This design was run with a modified .lib file in place of the original IHP SG13G2 PDK's. Gate delays, capacitances and power were changed (see the excerpt below), so these are not the results of the original IHP SG13G2. The PDK's .lef, .gds and wire RC files are unchanged.

<file path="src/rtl/nn_mem_loader.sv">
// nn_mem_loader
//   Streams words from a valid/ready source into the mnist_nn load ports.
//   The words fill the weight banks 0..NUM_W_BANKS-1 in order, then the input
//   (X) bank. Once loading is complete, the loader hands the memories to the
//   compute engine and holds en_compute high until compute_finish.
//
// Ports
//   clk, rst          clock, synchronous active-high reset
//   start             one-cycle run request (only honoured in IDLE)
//   cfg_w_len         per-bank weight word counts, bank k at [k*W_ADDR_LEN +: W_ADDR_LEN]
//   cfg_x_len/x_sel   input word count and input bank select
//   cfg_skip_w        load the input bank only
//   in_valid/ready    stream handshake, in_data = stream word
//   w_*_oc / x_*_oc   weight / input write port (strobe, address, select)
//   wx_write_oc       write data shared by both ports
//   load_compute_ctrl 1 = load port owns the memories, 0 = compute owns them
//   en_compute        compute enable; compute_finish ends the run
//   busy, done        run in progress / end-of-run pulse
//
// state   | meaning
// IDLE    | waiting for start
// LOAD_W  | writing weight banks, skipping zero-length banks
// LOAD_X  | writing the input bank
// HANDOFF | one cycle carrying the final write strobe, no new words
// COMPUTE | compute owns the memories until compute_finish

module nn_mem_loader #(
    parameter int W_ADDR_LEN  = 20,
    parameter int X_ADDR_LEN  = 10,
    parameter int W_SEL_LEN   = 2,
    parameter int X_SEL_LEN   = 2,
    parameter int DATA_LEN    = 1,
    parameter int NUM_W_BANKS = 4
) (
    input  logic                              clk,
    input  logic                              rst,
    input  logic                              start,
    input  logic [NUM_W_BANKS*W_ADDR_LEN-1:0] cfg_w_len,
    input  logic [X_ADDR_LEN-1:0]             cfg_x_len,
    input  logic [X_SEL_LEN-1:0]              cfg_x_sel,
    input  logic                              cfg_skip_w,
    input  logic                              in_valid,
    output logic                              in_ready,
    input  logic [DATA_LEN-1:0]               in_data,
    output logic                              w_wq_oc,
    output logic [W_ADDR_LEN-1:0]             w_addr_oc,
    output logic [W_SEL_LEN-1:0]              w_sel_oc,
    output logic                              x_wq_oc,
    output logic [X_ADDR_LEN-1:0]             x_addr_oc,
    output logic [X_SEL_LEN-1:0]              x_sel_oc,
    output logic [DATA_LEN-1:0]               wx_write_oc,
    output logic                              load_compute_ctrl,
    output logic                              en_compute,
    input  logic                              compute_finish,
    output logic                              busy,
    output logic                              done
);

    typedef enum logic [2:0] {IDLE, LOAD_W, LOAD_X, HANDOFF, COMPUTE} state_t;

    localparam logic [W_ADDR_LEN-1:0] W_ONE = 1;
    localparam logic [X_ADDR_LEN-1:0] X_ONE = 1;

    state_t                  r_state;
    logic [W_ADDR_LEN-1:0]   r_w_len_a [NUM_W_BANKS];
    logic [NUM_W_BANKS-1:0]  r_nz;
    logic [X_ADDR_LEN-1:0]   r_x_len;
    logic [X_SEL_LEN-1:0]    r_x_sel;
    logic [W_SEL_LEN-1:0]    r_bank_idx;
    logic [W_ADDR_LEN-1:0]   r_w_cnt;
    logic [X_ADDR_LEN-1:0]   r_x_cnt;

    logic                    r_in_ready;
    logic                    r_w_wq;
    logic [W_ADDR_LEN-1:0]   r_w_addr;
    logic [W_SEL_LEN-1:0]    r_w_sel;
    logic                    r_x_wq;
    logic [X_ADDR_LEN-1:0]   r_x_addr;
    logic [X_SEL_LEN-1:0]    r_x_sel_o;
    logic [DATA_LEN-1:0]     r_wdata;
    logic                    r_lcc;
    logic                    r_en;
    logic                    r_busy;
    logic                    r_done;

    logic [NUM_W_BANKS-1:0]  w_cfg_nz;
    logic [W_SEL_LEN:0]      w_first;
    logic [W_SEL_LEN:0]      w_next;
    logic [W_ADDR_LEN-1:0]   w_cur_len;
    logic                    w_accept;

    // Lowest nonzero bank strictly above 'from'; MSB of result = found.
    function automatic logic [W_SEL_LEN:0] f_next_bank(input logic [NUM_W_BANKS-1:0] nz,
                                                       input int from);
        logic [W_SEL_LEN:0] res;
        res = '0;
        for (int k = NUM_W_BANKS - 1; k >= 0; k--) begin
            if (k > from && nz[k]) res = {1'b1, k[W_SEL_LEN-1:0]};
        end
        return res;
    endfunction

    always_comb begin
        w_cfg_nz = '0;
        for (int k = 0; k < NUM_W_BANKS; k++)
            w_cfg_nz[k] = |cfg_w_len[k*W_ADDR_LEN +: W_ADDR_LEN];
    end

    assign w_first   = f_next_bank(w_cfg_nz, -1);
    assign w_next    = f_next_bank(r_nz, int'(r_bank_idx));
    assign w_cur_len = r_w_len_a[r_bank_idx];
    assign w_accept  = in_valid && r_in_ready;

    always_ff @(posedge clk) begin
        if (rst) begin
            r_state    <= IDLE;
            for (int k = 0; k < NUM_W_BANKS; k++) r_w_len_a[k] <= '0;
            r_nz       <= '0;
            r_x_len    <= '0;
            r_x_sel    <= '0;
            r_bank_idx <= '0;
            r_w_cnt    <= '0;
            r_x_cnt    <= '0;
            r_in_ready <= 1'b0;
            r_w_wq     <= 1'b0;
            r_w_addr   <= '0;
            r_w_sel    <= '0;
            r_x_wq     <= 1'b0;
            r_x_addr   <= '0;
            r_x_sel_o  <= '0;
            r_wdata    <= '0;
            r_lcc      <= 1'b1;
            r_en       <= 1'b0;
            r_busy     <= 1'b0;
            r_done     <= 1'b0;
        end else begin
            r_w_wq <= 1'b0;
            r_x_wq <= 1'b0;
            r_done <= 1'b0;
            case (r_state)
                IDLE: begin
                    if (start) begin
                        for (int k = 0; k < NUM_W_BANKS; k++)
                            r_w_len_a[k] <= cfg_w_len[k*W_ADDR_LEN +: W_ADDR_LEN];
                        r_nz       <= w_cfg_nz;
                        r_x_len    <= cfg_x_len;
                        r_x_sel    <= cfg_x_sel;
                        r_w_cnt    <= '0;
                        r_x_cnt    <= '0;
                        r_bank_idx <= w_first[W_SEL_LEN-1:0];
                        r_busy     <= 1'b1;
                        if (!cfg_skip_w && w_first[W_SEL_LEN]) begin
                            r_state    <= LOAD_W;
                            r_in_ready <= 1'b1;
                        end else if (cfg_x_len != '0) begin
                            r_state    <= LOAD_X;
                            r_in_ready <= 1'b1;
                        end else begin
                            r_state    <= HANDOFF;
                        end
                    end
                end
                LOAD_W: begin
                    if (w_accept) begin
                        r_w_wq   <= 1'b1;
                        r_w_addr <= r_w_cnt;
                        r_w_sel  <= r_bank_idx;
                        r_wdata  <= in_data;
                        if (r_w_cnt == w_cur_len - W_ONE) begin
                            r_w_cnt <= '0;
                            if (w_next[W_SEL_LEN]) begin
                                r_bank_idx <= w_next[W_SEL_LEN-1:0];
                            end else if (r_x_len != '0) begin
                                r_state <= LOAD_X;
                            end else begin
                                r_state    <= HANDOFF;
                                r_in_ready <= 1'b0;
                            end
                        end else begin
                            r_w_cnt <= r_w_cnt + W_ONE;
                        end
                    end
                end
                LOAD_X: begin
                    if (w_accept) begin
                        r_x_wq    <= 1'b1;
                        r_x_addr  <= r_x_cnt;
                        r_x_sel_o <= r_x_sel;
                        r_wdata   <= in_data;
                        if (r_x_cnt == r_x_len - X_ONE) begin
                            r_x_cnt    <= '0;
                            r_state    <= HANDOFF;
                            r_in_ready <= 1'b0;
                        end else begin
                            r_x_cnt <= r_x_cnt + X_ONE;
                        end
                    end
                end
                HANDOFF: begin
                    r_state <= COMPUTE;
                    r_lcc   <= 1'b0;
                    r_en    <= 1'b1;
                end
                COMPUTE: begin
                    if (compute_finish) begin
                        r_state <= IDLE;
                        r_lcc   <= 1'b1;
                        r_en    <= 1'b0;
                        r_busy  <= 1'b0;
                        r_done  <= 1'b1;
                    end
                end
                default: r_state <= IDLE;
            endcase
        end
    end

    assign in_ready          = r_in_ready;
    assign w_wq_oc           = r_w_wq;
    assign w_addr_oc         = r_w_addr;
    assign w_sel_oc          = r_w_sel;
    assign x_wq_oc           = r_x_wq;
    assign x_addr_oc         = r_x_addr;
    assign x_sel_oc          = r_x_sel_o;
    assign wx_write_oc       = r_wdata;
    assign load_compute_ctrl = r_lcc;
    assign en_compute        = r_en;
    assign busy              = r_busy;
    assign done              = r_done;

endmodule

</file>
<file path="config.mk">
export PLATFORM = ihp-sg13g2
export DESIGN_NAME = nn_mem_loader
export DESIGN_NICKNAME = d
export VERILOG_FILES = /design/src/rtl/nn_mem_loader.sv
export SDC_FILE = /design/constraint.sdc
export NUM_CORES = 1
export LEC_CHECK = 0
export BUFFER_PORTS_ARGS = -buffer_cell sg13g2_buf_1
export CAP_MARGIN = 10
export CORE_MARGIN = 18
export CORE_UTILIZATION = 50
export CTS_CLUSTER_SIZE = 8
export DETAILED_ROUTE_END_ITERATION = 6
export LIB_FILES = /design/modified/sg13g2_stdcell_typ_1p20V_25C.lib
export PLACE_DENSITY = 0.77
export SLEW_MARGIN = 10
export SYNTH_ARGS = -nofsm -noshare
export SYNTH_HDL_FRONTEND = slang
export SYNTH_SLANG_ARGS = --single-unit
</file>
<file path="constraint.sdc">
create_clock -name clk -period 2.1 [get_ports clk]
set_input_delay 0.105 -clock clk [delete_from_list [all_inputs] [get_ports clk]]
set_output_delay 0.105 -clock clk [all_outputs]
set_load 0.05 [all_outputs]
</file>
<file path="ihp-sg13g2_excerpts/config.mk">
# Some lines of ihp-sg13g2/config.mk
# The design's config.mk overrides what is set with ?=.
export DONT_USE_CELLS += \
sg13g2_lgcp_1 \
sg13g2_sighold \
sg13g2_slgcp_1 \
sg13g2_dfrbp_2
export IO_PLACER_V ?= Metal2
export IO_PLACER_H ?= Metal3
export CORE_MARGIN ?= 17.5
export PLACE_DENSITY ?= 0.65
export MIN_ROUTING_LAYER    ?= Metal2
export MAX_ROUTING_LAYER    ?= Metal5
</file>
<file path="ihp-sg13g2_excerpts/tech.lef">
# Some lines of ihp-sg13g2/lef/sg13g2_tech.lef
LAYER Metal2
  TYPE ROUTING ;
  DIRECTION VERTICAL ;
  PITCH 0.48 ;
  WIDTH 0.20 ;
END Metal2
LAYER Metal3
  TYPE ROUTING ;
  DIRECTION HORIZONTAL ;
  PITCH 0.42 ;
  WIDTH 0.20 ;
END Metal3
LAYER Metal4
  TYPE ROUTING ;
  DIRECTION VERTICAL ;
  PITCH 0.48 ;
  WIDTH 0.20 ;
END Metal4
LAYER Metal5
  TYPE ROUTING ;
  DIRECTION HORIZONTAL ;
  PITCH 0.42 ;
  WIDTH 0.20 ;
END Metal5
# Some lines of ihp-sg13g2/lef/sg13g2_stdcell.lef
SITE CoreSite
  CLASS CORE ;
  SIZE 0.48 BY 3.78 ;
END CoreSite
</file>
<file path="ihp-sg13g2_excerpts/setRC.tcl">
# Some lines of ihp-sg13g2/setRC.tcl
# kohm/um and pF/um, for estimates until the routed wires are extracted.
set_layer_rc -layer Metal2 -resistance 2.53519E-03 -capacitance 1.69121E-04
set_layer_rc -layer Metal3 -resistance 1.54329E-03 -capacitance 1.82832E-04
set_layer_rc -layer Metal4 -resistance 6.31424E-04 -capacitance 1.66454E-04
set_layer_rc -layer Metal5 -resistance 6.84051E-04 -capacitance 8.57431E-05
set_wire_rc -signal -resistance 2.07259E-03 -capacitance 1.73072E-04
set_wire_rc -clock -resistance 2.48603E-03 -capacitance 1.44812E-04
</file>
<file path="ihp-sg13g2_excerpts/modified/cells.lib">
/* modified .lib (not the original values) */
/* Excerpt of the modified library that the flow read. It holds, for a selection of cell families,
   the type with the most total area after synthesis of run 1. Some cells of the worst setup path
   after layout of run 1 are included. Delay tables are given for some arcs of that path, cut to the
   rows and columns near its slews and loads. Of an arc's conditions, only those that set its delay
   on the path are kept. Further tables are examples, with their first few index points only.
   Everything else is left out. */
/* /design/modified/sg13g2_stdcell_typ_1p20V_25C.lib (modified) */
library (sg13g2_stdcell_typ_1p20V_25C) {
  delay_model : table_lookup;
  capacitive_load_unit (1,pf);
  leakage_power_unit : "1pW";
  time_unit : "1ns";
  voltage_unit : "1V";
  nom_voltage : 1.2;
  power_lut_template (POWER_7x7ds1) {
    variable_1 : input_transition_time;
    variable_2 : total_output_net_capacitance;
  }
  lu_table_template (TIMING_DELAY_7x7ds1) {
    variable_1 : input_net_transition;
    variable_2 : total_output_net_capacitance;
  }
  power_lut_template (passive_POWER_7x1ds1) {
    variable_1 : input_transition_time;
  }
  cell (sg13g2_a21oi_1) {
    area : 9.072;
    cell_leakage_power : 127.069;
    pin (Y) {
      direction : "output";
      function : "!((A1*A2)+B1)";
      internal_power () {
        related_pin : "B1";
        rise_power (POWER_7x7ds1) {
          index_1 ("0.0186, 0.0966, 0.174");
          index_2 ("0.001, 0.0234");
          values ( \
            "0.00310874, 0.003729", \
            "0.00302634, 0.00338401", \
            "0.00323981, 0.0032779" \
          );
        }
      }
    }
    pin (A1) {
      direction : "input";
      capacitance : 0.00373726;
    }
    pin (A2) {
      direction : "input";
      capacitance : 0.00378137;
    }
    pin (B1) {
      direction : "input";
      capacitance : 0.00356908;
    }
  }
  cell (sg13g2_a221oi_1) {
    area : 14.5152;
    pin (Y) {
      direction : "output";
      function : "!((A1*A2)+(B1*B2)+C1)";
      timing () {
        related_pin : "A1";
        timing_sense : negative_unate;
        timing_type : combinational;
        when : "(A2 * B1 * !B2 * !C1)";
        cell_rise (TIMING_DELAY_7x7ds1) {
          index_1 ("0.0966, 0.174");
          index_2 ("0.001, 0.0234, 0.039");
          values ( \
            "0.124326, 0.310776, 0.437656", \
            "0.142426, 0.331893, 0.459042" \
          );
        }
      }
    }
    pin (A1) {
      direction : "input";
      capacitance : 0.00367852;
    }
    pin (A2) {
      direction : "input";
      capacitance : 0.00372306;
    }
    pin (B1) {
      direction : "input";
      capacitance : 0.00362642;
    }
    pin (B2) {
      direction : "input";
      capacitance : 0.00374553;
    }
    pin (C1) {
      direction : "input";
      capacitance : 0.00354132;
    }
  }
  cell (sg13g2_and2_1) {
    area : 9.072;
    cell_leakage_power : 269.716;
    pin (X) {
      direction : "output";
      function : "(A*B)";
    }
    pin (A) {
      direction : "input";
      capacitance : 0.00277139;
    }
    pin (B) {
      direction : "input";
      capacitance : 0.00276437;
    }
  }
  cell (sg13g2_and4_1) {
    area : 14.5152;
    pin (X) {
      direction : "output";
      function : "(A*B*C*D)";
      timing () {
        related_pin : "A";
        timing_sense : positive_unate;
        timing_type : combinational;
        cell_rise (TIMING_DELAY_7x7ds1) {
          index_1 ("0.0186, 0.0966, 0.174");
          index_2 ("0.001, 0.0234");
          values ( \
            "0.122886, 0.212382", \
            "0.155369, 0.245606", \
            "0.181899, 0.273127" \
          );
        }
      }
    }
    pin (A) {
      direction : "input";
      capacitance : 0.00258305;
    }
    pin (B) {
      direction : "input";
      capacitance : 0.00272041;
    }
    pin (C) {
      direction : "input";
      capacitance : 0.0027154;
    }
    pin (D) {
      direction : "input";
      capacitance : 0.00272407;
    }
  }
  cell (sg13g2_buf_1) {
    area : 7.2576;
    cell_leakage_power : 183.126;
    pin (X) {
      direction : "output";
      function : "A";
    }
    pin (A) {
      direction : "input";
      capacitance : 0.00278397;
    }
  }
  cell (sg13g2_buf_2) {
    area : 9.072;
    pin (X) {
      direction : "output";
      function : "A";
      timing () {
        related_pin : "A";
        timing_sense : positive_unate;
        timing_type : combinational;
        cell_rise (TIMING_DELAY_7x7ds1) {
          index_1 ("0.0186, 0.0966, 0.174, 0.3294");
          index_2 ("0.001, 0.0468, 0.078");
          values ( \
            "0.0420512, 0.0946515, 0.127475", \
            "0.0701313, 0.123542, 0.15633", \
            "0.0882998, 0.142822, 0.17566", \
            "0.114594, 0.172288, 0.204591" \
          );
        }
      }
    }
    pin (A) {
      direction : "input";
      capacitance : 0.00322169;
    }
  }
  cell (sg13g2_dfrbpq_1) {
    area : 48.9888;
    cell_leakage_power : 602.409;
    pin (Q) {
      direction : "output";
      function : "IQ";
      timing () {
        related_pin : "CLK";
        timing_sense : non_unate;
        timing_type : rising_edge;
        cell_rise (TIMING_DELAY_7x7ds1) {
          index_1 ("0.0186, 0.0966");
          index_2 ("0.039, 0.0648, 0.108");
          values ( \
            "0.150977, 0.191943, 0.260082", \
            "0.172786, 0.213548, 0.281732" \
          );
        }
      }
    }
    pin (CLK) {
      direction : "input";
      capacitance : 0.00379446;
      internal_power () {
        rise_power (passive_POWER_7x1ds1) {
          index_1 ("0.0186, 0.0966, 0.174");
          values ( \
            "0.0131457, 0.012686, 0.0127174" \
          );
        }
      }
    }
    pin (D) {
      direction : "input";
      capacitance : 0.00194488;
    }
    pin (RESET_B) {
      direction : "input";
      capacitance : 0.00696872;
    }
    ff (IQ,IQN) {
      clear : "RESET_B'";
      clocked_on : "CLK";
      next_state : "D";
    }
  }
  cell (sg13g2_inv_1) {
    area : 5.4432;
    cell_leakage_power : 57.3329;
    pin (Y) {
      direction : "output";
      function : "!(A)";
      timing () {
        related_pin : "A";
        timing_sense : negative_unate;
        timing_type : combinational;
        cell_rise (TIMING_DELAY_7x7ds1) {
          index_1 ("0.0186, 0.0966, 0.174");
          index_2 ("0.001, 0.0234");
          values ( \
            "0.0170687, 0.0704644", \
            "0.0330617, 0.105725", \
            "0.0410512, 0.133655" \
          );
        }
      }
    }
    pin (A) {
      direction : "input";
      capacitance : 0.00410045;
    }
  }
  cell (sg13g2_mux4_1) {
    area : 38.1024;
    cell_leakage_power : 888.102;
    pin (X) {
      direction : "output";
      function : "(A0*(!S0*!S1))+(A1*(S0*!S1))+(A2*(!S0*S1))+(A3*(S0*S1))";
      timing () {
        related_pin : "S1";
        timing_sense : negative_unate;
        timing_type : combinational;
        when : "(A0 * !A2 * !S0)";
        cell_fall (TIMING_DELAY_7x7ds1) {
          index_1 ("0.0186, 0.0966");
          index_2 ("0.001, 0.0234, 0.039");
          values ( \
            "0.0989644, 0.172707, 0.208983", \
            "0.130419, 0.203005, 0.239401" \
          );
        }
      }
    }
    pin (A0) {
      direction : "input";
      capacitance : 0.00342235;
    }
    pin (A1) {
      direction : "input";
      capacitance : 0.00339448;
    }
    pin (A2) {
      direction : "input";
      capacitance : 0.00342069;
    }
    pin (A3) {
      direction : "input";
      capacitance : 0.00349666;
    }
    pin (S0) {
      direction : "input";
      capacitance : 0.010146;
    }
    pin (S1) {
      direction : "input";
      capacitance : 0.0061722;
    }
  }
  cell (sg13g2_nand2_1) {
    area : 7.2576;
    cell_leakage_power : 107.244;
    pin (Y) {
      direction : "output";
      function : "!(A*B)";
      internal_power () {
        related_pin : "B";
        rise_power (POWER_7x7ds1) {
          index_1 ("0.0186, 0.0966, 0.174");
          index_2 ("0.001, 0.0234, 0.039");
          values ( \
            "0.00329922, 0.00354876, 0.00350701", \
            "0.0030412, 0.00331852, 0.00332731", \
            "0.00323797, 0.00321422, 0.00327698" \
          );
        }
      }
    }
    pin (A) {
      direction : "input";
      capacitance : 0.00349198;
    }
    pin (B) {
      direction : "input";
      capacitance : 0.00360353;
    }
  }
  cell (sg13g2_nand3b_1) {
    area : 12.7008;
    pin (Y) {
      direction : "output";
      function : "!(!A_N*B*C)";
      timing () {
        related_pin : "A_N";
        timing_sense : positive_unate;
        timing_type : combinational;
        cell_fall (TIMING_DELAY_7x7ds1) {
          index_1 ("0.0186, 0.0966");
          index_2 ("0.001, 0.0234, 0.039");
          values ( \
            "0.0472118, 0.132715, 0.190574", \
            "0.0667796, 0.152295, 0.210319" \
          );
        }
      }
    }
    pin (A_N) {
      direction : "input";
      capacitance : 0.0026893;
    }
    pin (B) {
      direction : "input";
      capacitance : 0.00359744;
    }
    pin (C) {
      direction : "input";
      capacitance : 0.00361771;
    }
  }
  cell (sg13g2_nor2_1) {
    area : 7.2576;
    cell_leakage_power : 111.117;
    pin (Y) {
      direction : "output";
      function : "!(A+B)";
      timing () {
        related_pin : "A";
        timing_sense : negative_unate;
        timing_type : combinational;
        cell_rise (TIMING_DELAY_7x7ds1) {
          index_1 ("0.0186, 0.0966, 0.174");
          index_2 ("0.001, 0.0234, 0.039");
          values ( \
            "0.0327194, 0.134875, 0.204903", \
            "0.0511763, 0.159151, 0.229414", \
            "0.061205, 0.180333, 0.251492" \
          );
        }
      }
    }
    pin (A) {
      direction : "input";
      capacitance : 0.00383126;
    }
    pin (B) {
      direction : "input";
      capacitance : 0.00367802;
    }
  }
  cell (sg13g2_o21ai_1) {
    area : 9.072;
    cell_leakage_power : 226.686;
    pin (Y) {
      direction : "output";
      function : "!((A1+A2)*B1)";
      timing () {
        related_pin : "A2";
        timing_sense : negative_unate;
        timing_type : combinational;
        cell_rise (TIMING_DELAY_7x7ds1) {
          index_1 ("0.0186, 0.0966, 0.174");
          index_2 ("0.001, 0.0234, 0.039");
          values ( \
            "0.0403538, 0.149291, 0.223378", \
            "0.0606492, 0.173874, 0.248204", \
            "0.074894, 0.197889, 0.27252" \
          );
        }
      }
    }
    pin (A1) {
      direction : "input";
      capacitance : 0.00438302;
    }
    pin (A2) {
      direction : "input";
      capacitance : 0.00434278;
    }
    pin (B1) {
      direction : "input";
      capacitance : 0.00417252;
    }
  }
  cell (sg13g2_or4_1) {
    area : 14.5152;
    cell_leakage_power : 242.013;
    pin (X) {
      direction : "output";
      function : "(A+B+C+D)";
      timing () {
        related_pin : "B";
        timing_sense : positive_unate;
        timing_type : combinational;
        cell_fall (TIMING_DELAY_7x7ds1) {
          index_1 ("0.0186, 0.0966, 0.174");
          index_2 ("0.001, 0.0234, 0.039");
          values ( \
            "0.1505, 0.222654, 0.256881", \
            "0.172516, 0.244801, 0.279178", \
            "0.188955, 0.261746, 0.296318" \
          );
        }
      }
    }
    pin (A) {
      direction : "input";
      capacitance : 0.0034936;
    }
    pin (B) {
      direction : "input";
      capacitance : 0.00337115;
    }
    pin (C) {
      direction : "input";
      capacitance : 0.00332693;
    }
    pin (D) {
      direction : "input";
      capacitance : 0.00321609;
    }
  }
  cell (sg13g2_tiehi) {
    area : 7.2576;
    cell_leakage_power : 83.6152;
    pin (L_HI) {
      direction : "output";
      function : "1";
    }
  }
  cell (sg13g2_xnor2_1) {
    area : 14.5152;
    cell_leakage_power : 319.418;
    pin (Y) {
      direction : "output";
      function : "!(A^B)";
      timing () {
        related_pin : "A";
        timing_sense : non_unate;
        timing_type : combinational;
        cell_rise (TIMING_DELAY_7x7ds1) {
          index_1 ("0.0186, 0.0966, 0.174");
          index_2 ("0.001, 0.0234, 0.039");
          values ( \
            "0.0315497, 0.108121, 0.160281", \
            "0.0475239, 0.126778, 0.17915", \
            "0.0574474, 0.142893, 0.195717" \
          );
        }
      }
    }
    pin (A) {
      direction : "input";
      capacitance : 0.00719589;
    }
    pin (B) {
      direction : "input";
      capacitance : 0.00651304;
    }
  }
}
</file>
(results with the modified .lib)
# Cells and area after synthesis of run 1, for the excerpt's cell types
[synth_cell_usage] cell_type="dfrbpq_1" n=174 total_area_um2=8524.1
[synth_cell_usage] cell_type="nand2_1" n=288 total_area_um2=2090.2
[synth_cell_usage] cell_type="a21oi_1" n=148 total_area_um2=1342.7
[synth_cell_usage] cell_type="mux4_1" n=20 total_area_um2=762.0
[synth_cell_usage] cell_type="buf_1" n=69 total_area_um2=500.8
[synth_cell_usage] cell_type="nor2_1" n=54 total_area_um2=391.9
[synth_cell_usage] cell_type="xnor2_1" n=26 total_area_um2=377.4
[synth_cell_usage] cell_type="o21ai_1" n=21 total_area_um2=190.5
[synth_cell_usage] cell_type="a221oi_1" n=9 total_area_um2=130.6
[synth_cell_usage] cell_type="or4_1" n=9 total_area_um2=130.6
[synth_cell_usage] cell_type="inv_1" n=23 total_area_um2=125.2
[synth_cell_usage] cell_type="nand3b_1" n=9 total_area_um2=114.3
[synth_cell_usage] cell_type="and2_1" n=12 total_area_um2=108.9
[synth_cell_usage] cell_type="and4_1" n=7 total_area_um2=101.6
[synth_cell_usage] cell_type="buf_2" n=2 total_area_um2=18.1
[synth_cell_usage] cell_type="tiehi" n=1 total_area_um2=7.3
[synth_cell_usage] cell_type="other types (20)" n=179 total_area_um2=2108.1
[synth_cell_usage] cell_type="total" n=1051 total_area_um2=17024.3

# Worst setup path after layout of run 1, arc by arc
# With extracted wires. A load is pins plus wire; the timer also models wire resistance, so a delay can differ from the table's value at that load.
[layout_path_start] path_kind="reg2reg" launch_clock_arrival_ns=0.2959
[layout_arcs] cell_type="dfrbpq_1" arc="CLK->Q" edges="rise->rise" wire_delay_in_ns=0.0000 input_transition_ns=0.0268 load_cap_pF=0.0512 cell_delay_ns=0.1719 t_out_ns=0.4678
[layout_arcs] cell_type="buf_2" arc="A->X" edges="rise->rise" wire_delay_in_ns=0.0009 input_transition_ns=0.1209 load_cap_pF=0.0441 cell_delay_ns=0.1259 t_out_ns=0.5946
[layout_arcs] cell_type="buf_2" arc="A->X" edges="rise->rise" wire_delay_in_ns=0.0009 input_transition_ns=0.0747 load_cap_pF=0.0566 cell_delay_ns=0.1248 t_out_ns=0.7203
[layout_arcs] cell_type="buf_1" arc="A->X" edges="rise->rise" wire_delay_in_ns=0.0017 input_transition_ns=0.0912 load_cap_pF=0.0225 cell_delay_ns=0.1080 t_out_ns=0.8300
[layout_arcs] cell_type="mux4_1" arc="S1->X" edges="rise->fall" wire_delay_in_ns=0.0003 input_transition_ns=0.0743 load_cap_pF=0.0238 cell_delay_ns=0.1951 t_out_ns=1.0254
[layout_arcs] cell_type="or2_1" arc="B->X" edges="fall->fall" wire_delay_in_ns=0.0003 input_transition_ns=0.0914 load_cap_pF=0.0084 cell_delay_ns=0.1141 t_out_ns=1.1398
[layout_arcs] cell_type="nand3b_1" arc="A_N->Y" edges="fall->fall" wire_delay_in_ns=0.0000 input_transition_ns=0.0358 load_cap_pF=0.0191 cell_delay_ns=0.1205 t_out_ns=1.2603
[layout_arcs] cell_type="or4_1" arc="B->X" edges="fall->fall" wire_delay_in_ns=0.0002 input_transition_ns=0.1166 load_cap_pF=0.0046 cell_delay_ns=0.1884 t_out_ns=1.4489
[layout_arcs] cell_type="and4_1" arc="D->X" edges="fall->fall" wire_delay_in_ns=0.0000 input_transition_ns=0.0387 load_cap_pF=0.0046 cell_delay_ns=0.1032 t_out_ns=1.5521
[layout_arcs] cell_type="o21ai_1" arc="A2->Y" edges="fall->rise" wire_delay_in_ns=0.0000 input_transition_ns=0.0308 load_cap_pF=0.0144 cell_delay_ns=0.1089 t_out_ns=1.6610
[layout_arcs] cell_type="and4_1" arc="A->X" edges="rise->rise" wire_delay_in_ns=0.0002 input_transition_ns=0.1180 load_cap_pF=0.0131 cell_delay_ns=0.2114 t_out_ns=1.8726
[layout_arcs] cell_type="a21oi_1" arc="A2->Y" edges="rise->fall" wire_delay_in_ns=0.0002 input_transition_ns=0.0827 load_cap_pF=0.0131 cell_delay_ns=0.1122 t_out_ns=1.9850
[layout_arcs] cell_type="a221oi_1" arc="A1->Y" edges="fall->rise" wire_delay_in_ns=0.0000 input_transition_ns=0.1023 load_cap_pF=0.0069 cell_delay_ns=0.1745 t_out_ns=2.1596
[layout_path_end] arrival_ns=2.1596 required_ns=2.3020 setup_slack_ns=0.1423

(results with the modified .lib)
==> results of run 1 <==
critical path, stage by stage (launching register included):
cell and delay, ns:
dfrbpq_1 0.17, buf_2 0.13, buf_2 0.12, buf_1 0.11, mux4_1 0.20, or2_1 0.11, nand3b_1 0.12, or4_1 0.19
and4_1 0.10, o21ai_1 0.11, and4_1 0.21, a21oi_1 0.11, a221oi_1 0.17
cells by family after synthesis:
logic type | count (synthesis) | share of synthesized area
DFF | 174 | 0.501
and+or+nand+nor | 512 | 0.252
other | 1 | 0.000426
AOI/OAI and AO/OA | 187 | 0.104
xor gates and xnor gates | 48 | 0.0409
muxes | 30 | 0.0554
buffers and inverters | 99 | 0.0468
flip-flops by register name (all words and copies together) (netlist names), named ones only:
register           cells
busy                   1
x_addr_oc             10
en_compute             1
x_wq_oc                1
r_x_cnt               10
load_compute_ctrl      1
r_nz                   3
in_ready               1
r_bank_idx             2
r_x_sel                2
wx_write_oc            1
r_w_cnt               20
r_x_len               10
done                   1
r_w_len_a             80
w_addr_oc             20
r_state                3
w_wq_oc                1
x_sel_oc               2
w_sel_oc               2
cell usage after synthesis (all sizes together) (9+ instances only):
cell type,count
a21oi,149
a221oi,9
and2,12
buf,76
dfrbpq,174
inv,23
mux2,10
mux4,20
nand2,288
nand2b,9
nand3,25
nand3b,9
nand4,9
nor2,64
nor2b,10
nor3,19
nor4,35
o21ai,21
or4,9
xnor2,26
xor2,22
what timing repair did:
item,in CTS,in global routing
gates cloned,0,0
endpoints found under the hold margin,93,1
resized for setup,1,2
setup buffers,3,5
pin swaps,1,3
endpoints found under the setup margin,17,22
hold buffers,93,1
worst max path at each step:
stage / to / slack, ns / start / depth (start not counted)
floorplan: r_w_cnt[11]$_SDFFE_PP0P_ / 0.33 / flip-flop / 12
detailed placement: r_w_cnt[2]$_SDFFE_PP0P_ / -0.09 / flip-flop / 10
finish: r_bank_idx[1]$_SDFFE_PP0P_ / 0.14 / flip-flop / 12
CTS: r_bank_idx[1]$_SDFFE_PP0P_ / 0.007 / flip-flop / 9
global placement: r_w_cnt[4]$_SDFFE_PP0P_ / 0.001 / flip-flop / 10
global route: r_bank_idx[1]$_SDFFE_PP0P_ / 0.0006 / flip-flop / 12
layer usage:
metal	track usage	vias up	share of wire
Metal1	-	4535	-
Metal2	0.268	4118	0.51
Metal3	0.171	273	0.44
Metal4	0.00254	0	0.045
Metal5	0	-	0
through the flow:
stage | setup TNS [ns] | std cells
floorplan | 0 | 1224
global placement | 0 | 1372
detailed placement | -1.29 | 1372
CTS | 0 | 1531
global route | 0 | 1537
finish | 0 | 1537
where the power goes:
group	internal (W)	switching, W	total (W)
Combinational	0.00146	0.00157	0.00303
Sequential	0.00599	0.000257	0.00624
Clock	0.00270	0.00133	0.00403
Total	0.0101	0.00316	0.0133
cell type report:
class                      instances  area (sq um)  area share
tie                              174          1260      0.0561
clock buffer                      49          1500      0.0669
sequential                       174          8530       0.379
multi-input combinational        777          7720       0.343
inverter                          23           125     0.00557
timing repair buffer             326          3280       0.146
clock inverter                    14          76.2     0.00339
==> impl_metrics.json, run 1 <==
{
  "status": "finished with violations",
  "violations": "max-fanout violations",
  "synth_flop_cell": "dfrbpq_1",
  "start_util": 0.510,
  "htree_levels": 5,
  "dp_hpwl_um": 28600,
  "die_h_um": 221,
  "final.setup_skew_ns": 0.00888,
  "clk_latency_ns": 0.30,
  "hold_path_class": "primary input to flip-flop",
  "ys_seq_area_frac": 0.501,
  "dpl-instance-area_sq_um": 19300,
  "drive_above_1_share": 0.0481,
  "setup_viol": 0,
  "holdWs_ns": 0.0749,
  "end_kind": "flip-flop",
  "metal3_length_um": 17300,
  "worstSetupPathType": "flip-flop to flip-flop",
  "wl_metal2_um": 20000,
  "wl_um": 39100,
  "tritoncts": "built",
  "layout_common_cells": "nand2_1 (288), buf_1 (223), tiehi (174)",
  "place_ws_ns": -0.0923,
  "cts_buffers": 49,
  "routed-wl-metal4_um": 1740,
  "n_fill_cell": 1567,
  "core-area_sq_um": 33400,
  "fmax_mhz": 511,
  "yosys.area.top_type": "dfrbpq_1",
  "fanout_violations": 1,
  "die_w_um": 221,
  "fin_util": 0.674,
  "avgRoutedWirePerCell_um": 25.4,
  "portBuffers": 140,
  "cts_sinks": 174,
  "final_hold_viol_count": 0,
  "yosysTopAreaCellShare": 0.501,
  "yosysWarnings": 1,
  "drc": 0,
  "final.min_clock_period_ns": 1.96,
  "place_congestion": 0.566,
  "holdPathStages": 3,
  "viasPerCell": 5.81,
  "tightest_slew_ns": 0.339,
  "grt_pass1_wl_um": 61000,
  "num_vias": 8926,
  "fin_area_sq_um": 22500,
  "grt_antenna_before_repair": 0,
  "grt_pass1_vias": 8989,
  "grt_max_degree": 17,
  "ir_worst_vdd_mv": 16.7,
  "ios": 141,
  "diodes": 0,
  "syn_area_per_cell_sq_um": 16.2,
  "cp-start-kind": "flip-flop",
  "overflow": 0,
  "rows": 48,
  "worst_slack_ns": 0.142,
  "total_power_w": 0.0133,
  "layout_commonest_cell": "nand2_1",
  "detail-route-antenna-nets": 0,
  "power_density_nw_per_um2": 591,
  "max-slew-margin-rel": 0.865,
  "drt_iter0_drc": 518,
  "netlist_area_sq_um": 17000,
  "r2r-end": "r_bank_idx[1]$_SDFFE_PP0P_",
  "syn_to_final_growth_pct": 32.1,
  "drtPass1Iterations": 5,
  "crit_fanout": 8,
  "max-cap-violations": 0,
  "cts.clk_slew.worst_paths_ns": 0.03,
  "cts_root_buf": "buf_8",
  "fin_crit_sh": 0.932,
  "cp_data_required_time_ns": 2.30,
  "finalMaxSlewViolations": 0,
  "worstPathArrival_ns": 2.16,
  "grt_usage": 0.108,
  "clockBufferDepth": 3,
  "p_leak_nw": 1190,
  "nNetsFinal": 1624,
  "rsz0062_at_grt": "yes",
  "synth_seq_cells": 174,
  "regToRegSetupSlack_ns": 0.14,
  "taps": 0,
  "synth_cell_type_count": 36,
  "yosys-top-cells-area": "dfrbpq_1 (50%), nand2_1 (12%), a21oi_1 (7.9%)",
  "synthCells": 1051,
  "min_from": "rst",
  "die-area_sq_um": 48600,
  "min_to": "r_w_len_a[0][4]$_SDFFCE_PN0P_",
  "worstRegToRegCells": 12
}
Note: power is estimated with default switching activity, not from simulation.
==> run 2: changes to the inputs <==
Settings changed: GPL_TIMING_DRIVEN from default to 1, SETUP_SLACK_MARGIN from default to 0.2, TNS_END_PERCENT from default to 20.
(results with the modified .lib)
==> impl_metrics.json, run 2 (same netlist as run 1, synthesis figures left out) <==
{
  "total_power_w": 0.0135,
  "place_ws_ns": -0.0923,
  "clockBufferDepth": 3,
  "syn_to_final_growth_pct": 34.2,
  "ir_worst_vdd_mv": 12.8,
  "die-area_sq_um": 48600,
  "ios": 141,
  "nNetsFinal": 1659,
  "fin_area_sq_um": 22800,
  "status": "finished with violations",
  "cp.buffers_inverters": 4,
  "cts.clk_slew.worst_paths_ns": 0.02,
  "hold_path_class": "primary input to flip-flop",
  "tightest_slew_ns": 0.339,
  "critical_path.most_common_cell": "buf_8",
  "max-cap-violations": 0,
  "taps": 0,
  "cts_sinks": 174,
  "largest_register_ff_count": 80,
  "num_vias": 9106,
  "layout_common_cells": "nand2_1 (288), buf_1 (251), tiehi (174)",
  "start_util": 0.510,
  "cts_buffers": 49,
  "grt_pass1_vias": 9052,
  "cp-start-kind": "flip-flop",
  "violations": "max-fanout violations",
  "clk_latency_ns": 0.30,
  "cts_root_buf": "buf_8",
  "crit_slowest_cell": "and4_2",
  "worstPathCellList": "buf_8 > buf_8 > mux4_1 > buf_2 > nor3_2 > nand3b_1 > or4_1 > and4_1 > o21ai_1 > and4_2 > a21oi_2 > buf_1 > mux2_1",
  "finalMaxSlewViolations": 0,
  "avgRoutedWirePerCell_um": 25.2,
  "largest-register": "r_w_len_a",
  "drc": 0,
  "viasPerCell": 5.79,
  "fanout_violations": 1,
  "routed-wl-metal4_um": 1900,
  "drive_above_1_share": 0.0553,
  "grt_pass1_wl_um": 61300,
  "diodes": 0,
  "final_hold_viol_count": 0,
  "worstSetupPathType": "flip-flop to flip-flop",
  "rows": 48,
  "p_leak_nw": 1170,
  "dp_hpwl_um": 28600,
  "grt_antenna_before_repair": 0,
  "grt_usage": 0.108,
  "drt_iter0_drc": 549,
  "final.setup_skew_ns": 0.00917,
  "end_kind": "flip-flop",
  "dpl-instance-area_sq_um": 19300,
  "rsz0062_at_grt": "yes",
  "cpPeakStageDelay_ns": 0.25,
  "core-area_sq_um": 33400,
  "die_w_um": 221,
  "wl_um": 39600,
  "drtPass1Iterations": 5,
  "die_h_um": 221,
  "fmax_mhz": 533,
  "path_delay_family": "simple AND/OR/NAND/NOR gates",
  "overflow": 0,
  "cp_data_required_time_ns": 2.32,
  "tritoncts": "built",
  "wl_metal2_um": 20200,
  "grt_max_degree": 17,
  "worstPathArrival_ns": 2.10,
  "layout_commonest_cell": "nand2_1",
  "portBuffers": 140,
  "final.min_clock_period_ns": 1.88,
  "crit_fanout": 8,
  "metal3_length_um": 17500,
  "power_density_nw_per_um2": 591,
  "detail-route-antenna-nets": 0,
  "worst_slack_ns": 0.223,
  "max-slew-margin-rel": 0.865,
  "fin_crit_sh": 0.894,
  "htree_levels": 5,
  "place_congestion": 0.566,
  "n_fill_cell": 1528,
  "setup_viol": 0
}
-- run 2: metrics by stage --
stage | std cells | hold WS, ns | utilization | TNS, ns
2_1_floorplan | 1224 | 0.172 | - | 0
3_3_place_gp | 1372 | 0.180 | 0.578 | 0
3_5_place_dp | 1372 | 0.185 | 0.578 | -1.29
4_1_cts | 1542 | 0.0000374 | 0.676 | 0
5_1_grt | 1572 | 0.0632 | 0.685 | 0
6_report | 1572 | 0.0789 | 0.685 | 0
-- run 2: cell type report --
class | instances | area [sq um] | area share
Inverter | 23 | 125 | 0.00548
Sequential cell | 174 | 8530 | 0.373
Clock buffer | 49 | 1500 | 0.0658
Clock inverter | 14 | 76.2 | 0.00334
Tie cell | 174 | 1260 | 0.0553
Timing Repair Buffer | 361 | 3590 | 0.157
Multi-Input combinational cell | 777 | 7750 | 0.339
-- run 2: path summary, 6_finish.rpt --
kind                              startpoint                             to  slack [ns]  depth (start not counted)
setup reg to reg                   flip-flop     r_bank_idx[0]$_SDFFE_PP0P_        0.22                         13
hold / removal                           rst  r_w_len_a[0][4]$_SDFFCE_PN0P_        0.08                          3
hold reg to reg   w_addr_oc[15]$_SDFFE_PP0P_     w_addr_oc[15]$_SDFFE_PP0P_        0.19                          2
setup / recovery                   flip-flop     r_bank_idx[0]$_SDFFE_PP0P_        0.22                         13
-- run 2: worst register-to-register path: cells and delay by family, from the launching register on --
family / cells / stage delay [ns]
flip-flops: 1 / 0.17
AND/OR/NAND/NOR: 5 / 0.78
AO/OA/AOI/OAI: 2 / 0.17
buffers and inverters: 4 / 0.33
multiplexers: 2 / 0.38
-- run 2: report_power, final --
part / internal, W / total [W] / switching [W]
Combinational: 0.00159 / 0.00324 / 0.00164
Sequential: 0.00599 / 0.00624 / 0.000254
Clock: 0.00270 / 0.00403 / 0.00133
Total: 0.0103 / 0.0135 / 0.00322
-- run 2: layer usage --
layer / share of wire / track usage / vias up
Metal5: 0.000050 / 0 / -
Metal4: 0.048 / 0.00217 / 2
Metal3: 0.44 / 0.172 / 312
Metal2: 0.51 / 0.268 / 4179
Metal1: - / - / 4613
-- run 2: what timing repair did --
| item | in CTS | in global routing |
|---|---|---|
| resized for setup | 5 | 8 |
| pin swaps | 5 | 14 |
| endpoints found under the setup margin | 24 | 23 |
| cloned | 0 | 0 |
| hold buffers | 93 | 1 |
| hold endpoints to repair | 93 | 1 |
| setup buffers | 14 | 29 |
